[src/rtl/alu_issue_stage.sv]
`default_nettype none
// ============================================================================
// Module      : alu_issue_stage (with package alu_pkg)
// Description : Issue stage in front of the 8-bit enum-opcode ALU.
//               - Commands (a, b, op) arrive on a valid/ready handshake and
//                 are buffered in a DEPTH-entry FIFO.
//               - The FIFO head is shown to an external combinational ALU.
//               - The ALU result, its opcode and a sequence tag are captured
//                 in an output register with its own valid/ready handshake.
// Ports       : clk, rst_n                 clock, async active-low reset
//               in_valid/in_ready/in_a/in_b/in_op   command input
//               alu_a/alu_b/alu_op -> alu_y          external ALU hookup
//               res_valid/res_ready/res_y/res_op/res_tag  result output
//               count                                FIFO occupancy
// Revision    : 1.0 - initial release
// ============================================================================

package alu_pkg;
    typedef enum logic [1:0] {
        OP_ADD = 2'd0,
        OP_SUB = 2'd1,
        OP_AND = 2'd2,
        OP_OR  = 2'd3
    } opcode_e;
endpackage

module alu_issue_stage
    import alu_pkg::*;
#(
    parameter int WIDTH = 8,
    parameter int DEPTH = 4,
    parameter int TAG_W = 4
) (
    input  logic                     clk,
    input  logic                     rst_n,
    input  logic                     in_valid,
    output logic                     in_ready,
    input  logic [WIDTH-1:0]         in_a,
    input  logic [WIDTH-1:0]         in_b,
    input  opcode_e                  in_op,
    output logic [WIDTH-1:0]         alu_a,
    output logic [WIDTH-1:0]         alu_b,
    output opcode_e                  alu_op,
    input  logic [WIDTH-1:0]         alu_y,
    output logic                     res_valid,
    input  logic                     res_ready,
    output logic [WIDTH-1:0]         res_y,
    output opcode_e                  res_op,
    output logic [TAG_W-1:0]         res_tag,
    output logic [$clog2(DEPTH):0]   count
);

    localparam int c_PTR_W = $clog2(DEPTH);
    localparam int c_CNT_W = c_PTR_W + 1;

    logic [WIDTH-1:0]   r_mem_a  [DEPTH];
    logic [WIDTH-1:0]   r_mem_b  [DEPTH];
    opcode_e            r_mem_op [DEPTH];

    logic [c_PTR_W-1:0] r_wr_ptr;
    logic [c_PTR_W-1:0] r_rd_ptr;
    logic [c_CNT_W-1:0] r_count;

    logic               r_res_valid;
    logic [WIDTH-1:0]   r_res_y;
    opcode_e            r_res_op;
    logic [TAG_W-1:0]   r_res_tag;
    logic [TAG_W-1:0]   r_next_tag;

    logic               w_full;
    logic               w_push;
    logic               w_issue;

    // Acceptance depends only on registered occupancy: a pop in the same
    // cycle never frees a slot for a push, keeping res_ready off this path.
    // rst_n gating forces in_ready low for the whole reset assertion.
    assign w_full   = (r_count == c_CNT_W'(DEPTH));
    assign in_ready = rst_n && !w_full;
    assign w_push   = in_valid && in_ready;

    // Issue whenever there is a command and the result register is free or
    // being emptied this cycle.
    assign w_issue  = (r_count != '0) && (!r_res_valid || res_ready);

    // Storage array carries no reset; only pointers/occupancy define state.
    always_ff @(posedge clk) begin
        if (w_push) begin
            r_mem_a[r_wr_ptr]  <= in_a;
            r_mem_b[r_wr_ptr]  <= in_b;
            r_mem_op[r_wr_ptr] <= in_op;
        end
    end

    // Pointers wrap naturally since DEPTH is a power of two.
    always_ff @(posedge clk or negedge rst_n) begin
        if (!rst_n) begin
            r_wr_ptr <= '0;
            r_rd_ptr <= '0;
            r_count  <= '0;
        end else begin
            if (w_push) begin
                r_wr_ptr <= r_wr_ptr + c_PTR_W'(1);
            end
            if (w_issue) begin
                r_rd_ptr <= r_rd_ptr + c_PTR_W'(1);
            end
            case ({w_push, w_issue})
                2'b10:   r_count <= r_count + c_CNT_W'(1);
                2'b01:   r_count <= r_count - c_CNT_W'(1);
                default: r_count <= r_count;
            endcase
        end
    end

    always_ff @(posedge clk or negedge rst_n) begin
        if (!rst_n) begin
            r_res_valid <= 1'b0;
            r_res_y     <= '0;
            r_res_op    <= OP_ADD;
            r_res_tag   <= '0;
            r_next_tag  <= '0;
        end else if (w_issue) begin
            r_res_valid <= 1'b1;
            r_res_y     <= alu_y;
            r_res_op    <= r_mem_op[r_rd_ptr];
            r_res_tag   <= r_next_tag;
            r_next_tag  <= r_next_tag + TAG_W'(1);
        end else if (r_res_valid && res_ready) begin
            // Drain: payload is left in place, only valid drops.
            r_res_valid <= 1'b0;
        end
    end

    // Head of the FIFO; when empty this is a stale slot and is don't-care.
    assign alu_a     = r_mem_a[r_rd_ptr];
    assign alu_b     = r_mem_b[r_rd_ptr];
    assign alu_op    = r_mem_op[r_rd_ptr];

    assign res_valid = r_res_valid;
    assign res_y     = r_res_y;
    assign res_op    = r_res_op;
    assign res_tag   = r_res_tag;
    assign count     = r_count;

endmodule

`default_nettype wire

[config.mk]
export PLATFORM = ihp-sg13g2
export DESIGN_NAME = alu_issue_stage
export DESIGN_NICKNAME = d
export VERILOG_FILES = /design/src/rtl/alu_issue_stage.sv
export SDC_FILE = /design/constraint.sdc
export NUM_CORES = 1
export LEC_CHECK = 0
export BUFFER_PORTS_ARGS = -buffer_cell sg13g2_buf_4
export CAP_MARGIN = 0
export CORE_AREA = 18 18 187 190
export DETAILED_ROUTE_END_ITERATION = 10
export DIE_AREA = 0 0 205 208
export GPL_TIMING_DRIVEN = 0
export PLACE_DENSITY = 0.42
export SYNTH_ARGS = -nofsm -noshare
export SYNTH_HDL_FRONTEND = slang
export SYNTH_SLANG_ARGS = --single-unit
[constraint.sdc]
create_clock -name clk -period 2 [get_ports clk]
set_input_delay 0.1 -clock clk [delete_from_list [all_inputs] [get_ports clk]]
set_output_delay 0.1 -clock clk [all_outputs]
set_load 0.005 [all_outputs]
== After elaboration in Yosys (flattened, before gate mapping) ==
Memory sizes are Yosys's and may differ from the RTL's.
Index checks and enable logic that the tools add are counted.
W data, S select, Z words.
Storage, ports and cells
  memories: 3
  bits in latches: 0
  RAM bits: 72
  bits in read-only memories: 0
  flip-flop bits (word level): 26
  word-level logic and storage cells: 34
Memories
  r_mem_a: depth 4, width 8, read ports 1, clocked after Yosys merged registers in 0, wr ports 1, RTL line 56  | logic [WIDTH-1:0] r_mem_a [DEPTH];
  r_mem_b: depth 4, width 8, read ports 1, clocked after Yosys merged registers in 0, wr ports 1, RTL line 57  | logic [WIDTH-1:0] r_mem_b [DEPTH];
  r_mem_op: depth 4, width 2, read ports 1, clocked after Yosys merged registers in 0, wr ports 1, RTL line 58  | opcode_e r_mem_op [DEPTH];
Operators by class
  $mul: 0
  equal/unequal tests: 3
  shifts and indexed selects: 0
  bitwise gates (word level): 0
  reductions and logical operators: 10
  div/mod/pow operators: 0
  $lt $le $gt $ge: 0
  mux-type cells: 5
  add/sub/neg operators: 5
Operator list (number)
  $pmux W3 S2: 1
  $add A2 B1 Y2 const B: 2
  $add A4 B1 Y4 const B: 1
  $logic_and A1 B1 Y1: 4
  $mux W1: 4
  $reduce_bool A2 Y1: 2
  $add A3 B1 Y3 const B: 1
  $eq A3 B3 Y1 const B: 1
  $reduce_bool A3 Y1: 1
  $sub A3 B1 Y3 const B: 1
  $eq A2 B1 Y1 const B: 1
  $eq A2 B2 Y1 const B: 1
  $logic_not A1 Y1: 2
  $logic_or A1 B1 Y1: 1

== Logic depth before layout (Yosys ltp) ==
Gate-level depths: netlist (run 1).
  depth in word-level cells: 6
  mapped depth: 7
  depth with buffers taken out: 4

== Worst setup path before layout (run 1) ==
No wires, ideal clock.
  kind: register to register
  from: register r_count[0], in the netlist count[0]
  to: memory r_mem_a[3][0]
  required time: 1.878 ns
  path slack: 0.965 ns
  stages on the path, launching flop included: 8
  arrival time: 0.913 ns
  clock period less this slack: 1.035 ns
  cells stage by stage: dfrbpq_1 > buf_8 > nor2_2 > a21oi_2 > and3_1 > buf_8 > buf_8 > mux2_1
On the way
  word-level cells in the longest chain between the ends: 6
Ends and longest elaborated chain
  start, declared: RTL line 62  | logic [c_CNT_W-1:0] r_count;
  start signal, assigned: RTL line 108  | 2'b10: r_count <= r_count + c_CNT_W'(1);
  start signal, assigned: RTL line 109  | 2'b01: r_count <= r_count - c_CNT_W'(1);
  start signal, assigned: RTL line 110  | default: r_count <= r_count;
  $eq A3 B3 Y1: RTL line 77  | assign w_full = (r_count == c_CNT_W'(DEPTH));
  $logic_not A1 Y1: RTL line 78  | assign in_ready = rst_n && !w_full;
  $logic_and A1 B1 Y1: RTL line 78
  $logic_and A1 B1 Y1: RTL line 79  | assign w_push = in_valid && in_ready;
  $mux W1: RTL line 87  | if (w_push) begin
  $mux W1 (not written as such): RTL line 88  | r_mem_a[r_wr_ptr] <= in_a;
  end, declared: RTL line 56
Every way passes these cells.

== Worst setup path in the final report (run 1) ==
  from: register r_rd_ptr[0]
  to: output alu_a[6]
On the way
  word-level cells in the longest chain between the ends: 1
Ends and longest elaborated chain
  start, declared: RTL line 61  | logic [c_PTR_W-1:0] r_rd_ptr;
  start signal, assigned: RTL line 105  | r_rd_ptr <= r_rd_ptr + c_PTR_W'(1);
  $mem_v2 Z4 W8
  end, declared: RTL line 41  | output logic [WIDTH-1:0] alu_a,
Every way passes these cells.

==> results.sh, run 1 <==
export IMPL_yosys_warnings=1
export IMPL_port_buffers=66
export IMPL_leakage_nw=1210
export IMPL_hold_ws_ns=0.0922
export IMPL_cp_common_cell="buf_2"
export IMPL_cts_tree="done"
export IMPL_path_delay_family="buffers and inverters"
export IMPL_cts_setup_buffers=0
export IMPL_numCtsBuffers=17
export IMPL_path_clk_slew_ns=0.03
export IMPL_synth_cell_type_count=28
export IMPL_switchingPower_mw=1.74
export IMPL_crit_cells=6
export IMPL_die_y_microns=208
export IMPL_finalSetupViolCount=0
export IMPL_period_share=0.874
export IMPL_wire_per_inst_microns=29.8
export IMPL_whs_path_depth=3
export IMPL_clock_path_buffers=2
export IMPL_cts_root_buf="buf_8"
export IMPL_cts_max_level=4
export IMPL_pwr_share_clk=0.212
export IMPL_grt_max_degree=17
export IMPL_insertion_delay_ns=0.31
export IMPL_dieArea_sq_mm=0.0426
export IMPL_ir_drop_v=0.00562
export IMPL_crit_chain="buf_4, buf_2, buf_2, buf_2, mux4_1, buf_4"
export IMPL_drt_wl_total_microns=14400
export IMPL_status="complete, but fails checks"
export IMPL_final_net_count=503
export IMPL_wl_metal4_microns=60
export IMPL_global_route_usage_total=0.0484
export IMPL_slew_headroom=0.878
export IMPL_num_vias=2576
export IMPL_drive_above_1_share=0.225
export IMPL_cp_required_ns=1.90
export IMPL_power_mw=8.63
export IMPL_yosysSeqAreaShare=0.613
export IMPL_antenna_found_initial=0
export IMPL_grt_pass1_wl_microns=21800
export IMPL_rsz0062_at_grt="false"
export IMPL_coreArea_sq_mm=0.0287
export IMPL_gp_congestion=0.484
export IMPL_syn_area_per_cell_sq_um=29.1
export IMPL_timing_fmax_mhz=572
export IMPL_wl_metal3_microns=6840
export IMPL_path_buf_inv=5
export IMPL_p_seq_frac=0.501
export IMPL_worstPathMaxFanout=8
export IMPL_wl_metal2_microns=7540
export IMPL_reg2regPathDepth=10
export IMPL_syn_area_sq_mm=0.00783
export IMPL_tap_cells=0
export IMPL_dp_cells=428
export IMPL_failed_checks="fanout limit"
export IMPL_critPathSlowestCell="mux4_1"
export IMPL_r2r_setup_slack_ns=0.28
export IMPL_slew_violations=0
export IMPL_hpwl_microns=10800
export IMPL_start_util=0.273
export IMPL_cp_start_kind="flip-flop"
export IMPL_drtIter0Drc=96
export IMPL_grt_pass1_vias=2929
export IMPL_tightest_slew_ns=0.305
export IMPL_cap_violations=0
export IMPL_end_kind="output pin"
export IMPL_fillers=1725
export IMPL_p_int_mw=6.88
export IMPL_pwr_share_comb=0.287
export IMPL_final_util=0.374
export IMPL_switching_share=0.202
export IMPL_clock_sinks=98
export IMPL_grt_ovfl_total=0
export IMPL_final_common_cell="dfrbpq_1"
export IMPL_viasPerCell=5.31
export IMPL_critPathArrivalTime_ns=1.65
export IMPL_ys_ff_latch=98
export IMPL_hold_viol=0
export IMPL_critPathKind="reg -> out"
export IMPL_drv_fanout=1
export IMPL_cpPeakStageDelay_ns=0.30
export IMPL_most_common_layout_cells="dfrbpq_1, mux2_1, tiehi"
export IMPL_timing_final_ws_setup_ns=0.252
export IMPL_row_count=45
export IMPL_place_ws_ns=-0.270
export IMPL_clock_skew_ns=0.0145
export IMPL_first_pass_iters=4
export IMPL_powerDensity_mw_per_mm2=804
export IMPL_period_minus_slack_ns=1.75
export IMPL_io_pins=67
export IMPL_stdcell_count=485
export IMPL_ant_nets=0
export IMPL_insertedDiodeCount=0
export IMPL_die_x_microns=205
export IMPL_drc=0
export IMPL_synthCells=269
export IMPL_hp_class="in -> reg"
export IMPL_area_delta_synth_final_pct=37.0
-- stage by stage --
step / TNS [ns] / instance area [sq um]
2_1_floorplan: 0 / 8340
6_report: 0 / 10700
3_3_place_gp: 0 / 9300
4_1_cts: 0 / 10700
5_1_grt: 0 / 10700
3_5_place_dp: -2.86 / 9460
-- per-layer routing --
metal / track usage / vias to the layer above / part of all wire
Metal5: 0 / - / 0
Metal1: - / 1434 / -
Metal4: 0 / 0 / 0.0042
Metal2: 0.115 / 1134 / 0.52
Metal3: 0.0820 / 8 / 0.47
-- sequential cells by signal, indices dropped and copies added (netlist names) --
signal,flops
r_rd_ptr,2
res_valid,1
count,3
res_tag,4
r_mem_b,32
res_y,8
r_wr_ptr,2
r_mem_op,8
res_op,2
r_mem_a,32
r_next_tag,4
-- synth_stat cells, drive strengths merged --
library cell	n	area (sq um)
buf	17	274
xnor2	6	87.1
nor3	2	18.1
xor2	3	43.5
and3	1	12.7
nand2b	1	9.07
nor2	5	39.9
o21ai	4	36.3
nor2b	3	27.2
mux4	18	686
nand3b	2	25.4
and2	1	9.07
nand3	1	9.07
nand4	1	10.9
a221oi	1	14.5
mux2	86	1560
and4	1	14.5
dfrbpq	98	4800
tiehi	1	7.26
nand2	8	61.7
inv	2	10.9
a21oi	7	68.9
-- worst paths after layout --
kind / startpoint / end
max: r_rd_ptr[0] / alu_a[6]
min: res_ready / res_valid
max reg2reg: count[1] / r_mem_a[3][4]
min reg2reg: r_next_tag[3] / r_next_tag[3]
max in group asynchronous: rst_n / res_tag[3]
min in group asynchronous: rst_n / res_y[6]
-- worst register-to-register path, delay by kind of cell, from the launching register on --
kind | cells | stage delay (ns)
muxes | 1 | 0.19
buffers and inverters | 6 | 0.79
AOI/OAI and AO/OA | 1 | 0.14
DFF | 1 | 0.20
and+or+nand+nor | 2 | 0.26
-- cells by family after synthesis --
group / share of synthesized area
mux: 0.287
flops: 0.613
simple gates: 0.0304
buf+inv: 0.0364
compound gates: 0.0153
xor+xnor: 0.0167
other cells: 0.000927
-- layout make-up --
| cell class | count | area [sq um] | share of cell area |
|---|---|---|---|
| timing repair buffer | 114 | 1560 | 0.145 |
| clock buffer | 17 | 749 | 0.0699 |
| multi-input combinational | 151 | 2730 | 0.255 |
| buffer | 17 | 274 | 0.0255 |
| clock inverter | 14 | 76.2 | 0.00711 |
| inverter | 2 | 10.9 | 0.00102 |
| sequential | 98 | 4800 | 0.448 |
| tie | 72 | 523 | 0.0487 |
-- power groups by stage --
stage | sequential (mW) | clock, mW | combinational, mW
5_1_grt | 4.41 | 1.96 | 2.71
6_report | 4.32 | 1.83 | 2.48
3_5_place_dp | 4.36 | 0 | 2.52
3_3_place_gp | 4.35 | 0 | 2.45
2_1_floorplan | 4.25 | 0 | 1.49
4_1_cts | 4.34 | 1.88 | 2.57
-- timing repair --
item | in CTS | in global routing
setup endpoints to repair | 16 | 38
endpoints found under the hold margin | 66 | 4
resized for setup | 3 | 5
cloned | 0 | 0
hold buffers | 25 | 1
Note: power is estimated with default switching activity, not from simulation.
==> inputs of run 2 (changes only) <==
==> constraint.sdc (replaced) <==
create_clock -name clk -period 2 [get_ports clk]
set_input_delay 0.2 -clock clk [delete_from_list [all_inputs] [get_ports clk]]
set_output_delay 0.2 -clock clk [all_outputs]
set_load 0.005 [all_outputs]
==> run 2 against run 1 <==
Compared with the run above:
- clock skew hardly changed
- core utilization is 1.5 points lower
- total power is 0.37% lower
- global-route usage hardly changed
- largest power group unchanged
- the flow still finishes with violations (fanout limit)
- die area stayed put
- non-clock buffer count is 26 lower
- final cell count is 5.4% lower
==> results.sh, run 2 (synthesis gave the netlist of run 1 again) <==
export IMPL_status="complete, but fails checks"
export IMPL_viasPerCell=5.48
export IMPL_critPathArrivalTime_ns=1.60
export IMPL_slew_violations=0
export IMPL_cts_root_buf="buf_8"
export IMPL_numCtsBuffers=17
export IMPL_clock_skew_ns=0.0143
export IMPL_hp_class="in -> reg"
export IMPL_drv_fanout=1
export IMPL_hold_viol=0
export IMPL_setup_tns_ns=0
export IMPL_coreArea_sq_mm=0.0287
export IMPL_drc=0
export IMPL_power_mw=8.59
export IMPL_drive_above_1_share=0.237
export IMPL_port_buffers=66
export IMPL_failed_checks="fanout limit"
export IMPL_hold_ws_ns=0.0854
export IMPL_stdcell_area_sq_mm=0.0103
export IMPL_final_common_cell="dfrbpq_1"
export IMPL_ant_nets=0
export IMPL_tap_cells=0
export IMPL_timing_final_ws_setup_ns=0.204
export IMPL_stdcell_count=459
export IMPL_slew_headroom=0.879
export IMPL_rsz0062_at_grt="false"
export IMPL_cts_tree="done"
export IMPL_end_kind="output pin"
export IMPL_powerDensity_mw_per_mm2=834
export IMPL_hpwl_microns=10800
export IMPL_period_minus_slack_ns=1.80
export IMPL_leakage_nw=1230
export IMPL_die_x_microns=205
export IMPL_dp_cells=428
export IMPL_start_util=0.273
export IMPL_fillers=1745
export IMPL_insertion_delay_ns=0.30
export IMPL_period_share=0.898
export IMPL_global_route_usage_total=0.0480
export IMPL_first_pass_iters=4
export IMPL_clock_sinks=98
export IMPL_cts_max_level=4
export IMPL_clock_path_buffers=2
export IMPL_final_util=0.360
export IMPL_path_clk_slew_ns=0.03
export IMPL_whs_path_depth=2
export IMPL_gp_congestion=0.484
export IMPL_row_count=45
export IMPL_cts_setup_buffers=0
export IMPL_grt_pass1_wl_microns=21400
export IMPL_placed_area_sq_mm=0.00946
export IMPL_top_regs="r_mem_a (32), r_mem_b (32)"
export IMPL_tightest_slew_ns=0.302
export IMPL_most_common_layout_cells="dfrbpq_1, mux2_1, tiehi"
export IMPL_dieArea_sq_mm=0.0426
export IMPL_area_delta_synth_final_pct=31.7
export IMPL_critPathKind="reg -> out"
export IMPL_grt_pass1_vias=2833
export IMPL_num_vias=2517
export IMPL_wire_per_inst_microns=31.3
export IMPL_io_pins=67
export IMPL_timing_fmax_mhz=557
export IMPL_grt_max_degree=17
export IMPL_cap_violations=0
export IMPL_drt_wl_total_microns=14300
export IMPL_finalSetupViolCount=0
export IMPL_place_ws_ns=-0.370
export IMPL_postCtsHoldBufs=0
export IMPL_die_y_microns=208
export IMPL_final_net_count=477
export IMPL_drtIter0Drc=95
export IMPL_cp_start_kind="flip-flop"
export IMPL_worstPathMaxFanout=8
export IMPL_ir_drop_v=0.00558
export IMPL_cp_required_ns=1.80
export IMPL_reg2regPathDepth=10
export IMPL_grt_ovfl_total=0
export IMPL_insertedDiodeCount=0
export IMPL_antenna_found_initial=0
run 2: cell count changes in the layout (fill, tap and decap cells not counted), sizes merged:
cell	delta
dlygate4sd3	-26
run 2: where the power goes:
group,total (mW),internal [mW],switching (mW)
clock network,1.83,1.22,0.607
registers,4.32,3.99,0.327
logic,2.45,1.65,0.800
run 2: layout make-up:
class	count	area (sq um)	area share
Clock buffer	17	749	0.0727
Tie cell	72	523	0.0507
Buffer	17	274	0.0266
Sequential cell	98	4800	0.466
Multi-Input combinational cell	151	2730	0.265
Timing Repair Buffer	88	1140	0.110
Clock inverter	14	76.2	0.00739
Inverter	2	10.9	0.00106
run 2: final timing paths:
kind,start,endpoint,slack [ns]
max,r_rd_ptr[1],alu_a[6],0.20
min,alu_y[0],res_y[0],0.09
max reg2reg,count[1],r_mem_a[3][4],0.27
min reg2reg,r_next_tag[3],r_next_tag[3],0.28
max in group asynchronous,rst_n,r_next_tag[2],1.23
min in group asynchronous,rst_n,res_y[6],0.23
run 2: routing by layer:
metal	vias up	wire length, microns	global-route usage	part of all wire
Metal5	-	0	0	0
Metal3	2	6850	0.0824	0.48
Metal2	1134	7490	0.113	0.52
Metal1	1381	-	-	-
Metal4	0	5	0	0.00035
run 2: what timing repair did:
item                                   in CTS  in global routing
endpoints found under the hold margin       0                  0
setup endpoints to repair                  16                 35
gates resized for setup                     4                  5
run 2: worst max-delay path, cell delays in order (launching register included):
cell,delay [ns]
dfrbpq_1,0.17
buf_1,0.14
buf_1,0.30
buf_1,0.20
buf_2,0.21
mux4_1,0.19
buf_4,0.09
==> inputs of run 3 (changes only) <==
--- a/config.mk
+++ b/config.mk
@@ -7,11 +7,11 @@
 export LEC_CHECK = 0
 export BUFFER_PORTS_ARGS = -buffer_cell sg13g2_buf_4
 export CAP_MARGIN = 0
-export CORE_AREA = 18 18 187 190
+export CORE_AREA = 18 18 134 137
 export DETAILED_ROUTE_END_ITERATION = 10
-export DIE_AREA = 0 0 205 208
+export DIE_AREA = 0 0 152 155
 export GPL_TIMING_DRIVEN = 0
-export PLACE_DENSITY = 0.42
+export PLACE_DENSITY = 0.81
 export SYNTH_ARGS = -nofsm -noshare
 export SYNTH_HDL_FRONTEND = slang
 export SYNTH_SLANG_ARGS = --single-unit
==> run 3 against run 2 <==
Compared with the run above:
- clock power fell by 39%
- the run still ends with fanout limit unresolved
- global-route usage rose by 3.0 points
- critical path depth did not move
- count of clock-buffer cells in the layout did not move
==> results.sh, run 3 (synthesis gave the netlist of run 1 again) <==
export IMPL_status="complete, but fails checks"
export IMPL_failed_checks="fanout limit"
export IMPL_numCtsBuffers=17
export IMPL_first_pass_iters=4
export IMPL_seq_area_sq_mm=0.00480
export IMPL_period_share=0.930
export IMPL_start_util=0.577
export IMPL_drv_fanout=1
export IMPL_drive_above_1_share=0.229
export IMPL_most_common_layout_cells="dfrbpq_1, mux2_1, tiehi"
export IMPL_dieArea_sq_mm=0.0236
export IMPL_insertedDiodeCount=0
export IMPL_tightest_slew_ns=0.294
export IMPL_finalSetupViolCount=0
export IMPL_leakage_nw=312
export IMPL_stdcell_area_sq_mm=0.00993
export IMPL_hold_viol=0
export IMPL_ant_nets=0
export IMPL_top_regs="r_mem_a (32), r_mem_b (32)"
export IMPL_gp_congestion=0.486
export IMPL_timing_fmax_mhz=538
export IMPL_ir_drop_v=0.00889
export IMPL_clock_skew_ns=0.00307
export IMPL_crit_cells=6
export IMPL_final_common_cell="dfrbpq_1"
export IMPL_cts_tree="done"
export IMPL_final_util=0.732
export IMPL_worstPathMaxFanout=8
export IMPL_powerDensity_mw_per_mm2=794
export IMPL_slew_violations=0
export IMPL_antenna_found_initial=0
export IMPL_grt_pass1_vias=2843
export IMPL_whs_path_depth=2
export IMPL_drc=0
export IMPL_final_net_count=476
export IMPL_drt_wl_total_microns=12800
export IMPL_cts_max_level=4
export IMPL_wire_per_inst_microns=28.0
export IMPL_clock_path_buffers=2
export IMPL_cap_violations=0
export IMPL_end_kind="output pin"
export IMPL_placed_area_sq_mm=0.00945
export IMPL_hpwl_microns=10000
export IMPL_coreArea_sq_mm=0.0136
export IMPL_io_pins=67
export IMPL_die_x_microns=152
export IMPL_stdcell_count=458
export IMPL_cts_root_buf="buf_4"
export IMPL_drtIter0Drc=130
export IMPL_clock_sinks=98
export IMPL_slew_headroom=0.883
export IMPL_rsz0062_at_grt="false"
export IMPL_cp_start_kind="flip-flop"
export IMPL_viasPerCell=5.63
export IMPL_cp_required_ns=1.80
export IMPL_num_vias=2578
export IMPL_port_buffers=66
export IMPL_die_y_microns=155
export IMPL_tap_cells=0
export IMPL_postCtsHoldBufs=0
export IMPL_hp_class="in -> reg"
export IMPL_crit_chain="buf_4, buf_2, buf_2, buf_2, mux4_1, buf_4"
export IMPL_area_delta_synth_final_pct=26.8
export IMPL_path_buf_inv=5
export IMPL_critPathArrivalTime_ns=1.66
export IMPL_r2r_setup_slack_ns=0.17
export IMPL_multi_input_area_sq_mm=0.00273
export IMPL_grt_ovfl_total=0
export IMPL_reg2regPathDepth=10
export IMPL_row_count=31
export IMPL_path_clk_slew_ns=0.04
export IMPL_period_minus_slack_ns=1.86
export IMPL_cpPeakStageDelay_ns=0.29
export IMPL_critPathSlowestCell="mux4_1"
export IMPL_insertion_delay_ns=0.34
export IMPL_global_route_usage_total=0.0778
export IMPL_critPathKind="reg -> out"
export IMPL_fillers=535
export IMPL_grt_pass1_wl_microns=20100
export IMPL_grt_max_degree=17
export IMPL_cp_common_cell="buf_2"
export IMPL_dp_cells=427
export IMPL_path_delay_family="buffers and inverters"
==> run 3: changes by cell type in the layout (fill, tap and decap cells not counted), sizes merged <==
cell  previous run  this run
buf            122       121
==> run 3: through the flow <==
step / worst slack, ns / setup TNS (ns) / power [mW] / hold slack [ns]
after CTS: 0.0902 / 0 / 7.96 / 0.0378
final: 0.140 / 0 / 7.88 / 0.0510
after floorplan: 0.944 / 0 / 5.74 / 0.260
after detailed placement: -0.0146 / -0.0941 / 6.83 / 0.278
after global routing: 0.0198 / 0 / 8.26 / 0.0132
after global placement: 0.629 / 0 / 6.68 / 0.270
==> run 3: per-layer routing <==
metal,track usage,wire [microns],vias to the layer above
Metal1,-,-,1377
Metal2,0.207,7280,1184
Metal3,0.116,5430,17
Metal4,0,114,0
Metal5,0,0,-
==> run 3: where the power goes <==
group / total, mW / internal [mW] / switching (mW)
sequential: 4.35 / 3.99 / 0.361
clock: 1.11 / 0.625 / 0.486
combinational: 2.42 / 1.64 / 0.780
==> run 3: final timing paths <==
path	from	end
setup / recovery	r_rd_ptr[0]	alu_a[1]
hold / removal	alu_y[2]	res_y[2]
setup reg to reg	count[0]	r_mem_b[2][2]
hold reg to reg	r_next_tag[3]	r_next_tag[3]
max in group asynchronous	rst_n	res_y[7]
min in group asynchronous	rst_n	r_next_tag[2]
==> run 3: area by class of cell <==
type / instances / area share
sequential: 98 / 0.484
multi-input combinational: 151 / 0.275
timing repair buffer: 87 / 0.113
tie: 72 / 0.0526
clock buffer: 17 / 0.0395
buffer: 17 / 0.0276
clock inverter: 14 / 0.00768
inverter: 2 / 0.00110
==> run 3: what timing repair did <==
item                       4_1_cts  5_1_grt
resized for setup                2        2
setup endpoints to repair        6       10
setup buffers                    0        0
hold endpoints to repair         0        0
==> run 3: worst register-to-register path, stage by stage, from the launching register on <==
cell,delay [ns]
dfrbpq_1,0.19
buf_8,0.08
buf_1,0.14
nor2_2,0.11
a21oi_2,0.12
nand3b_1,0.08
buf_4,0.10
buf_1,0.24
buf_8,0.15
buf_1,0.26
mux2_1,0.24
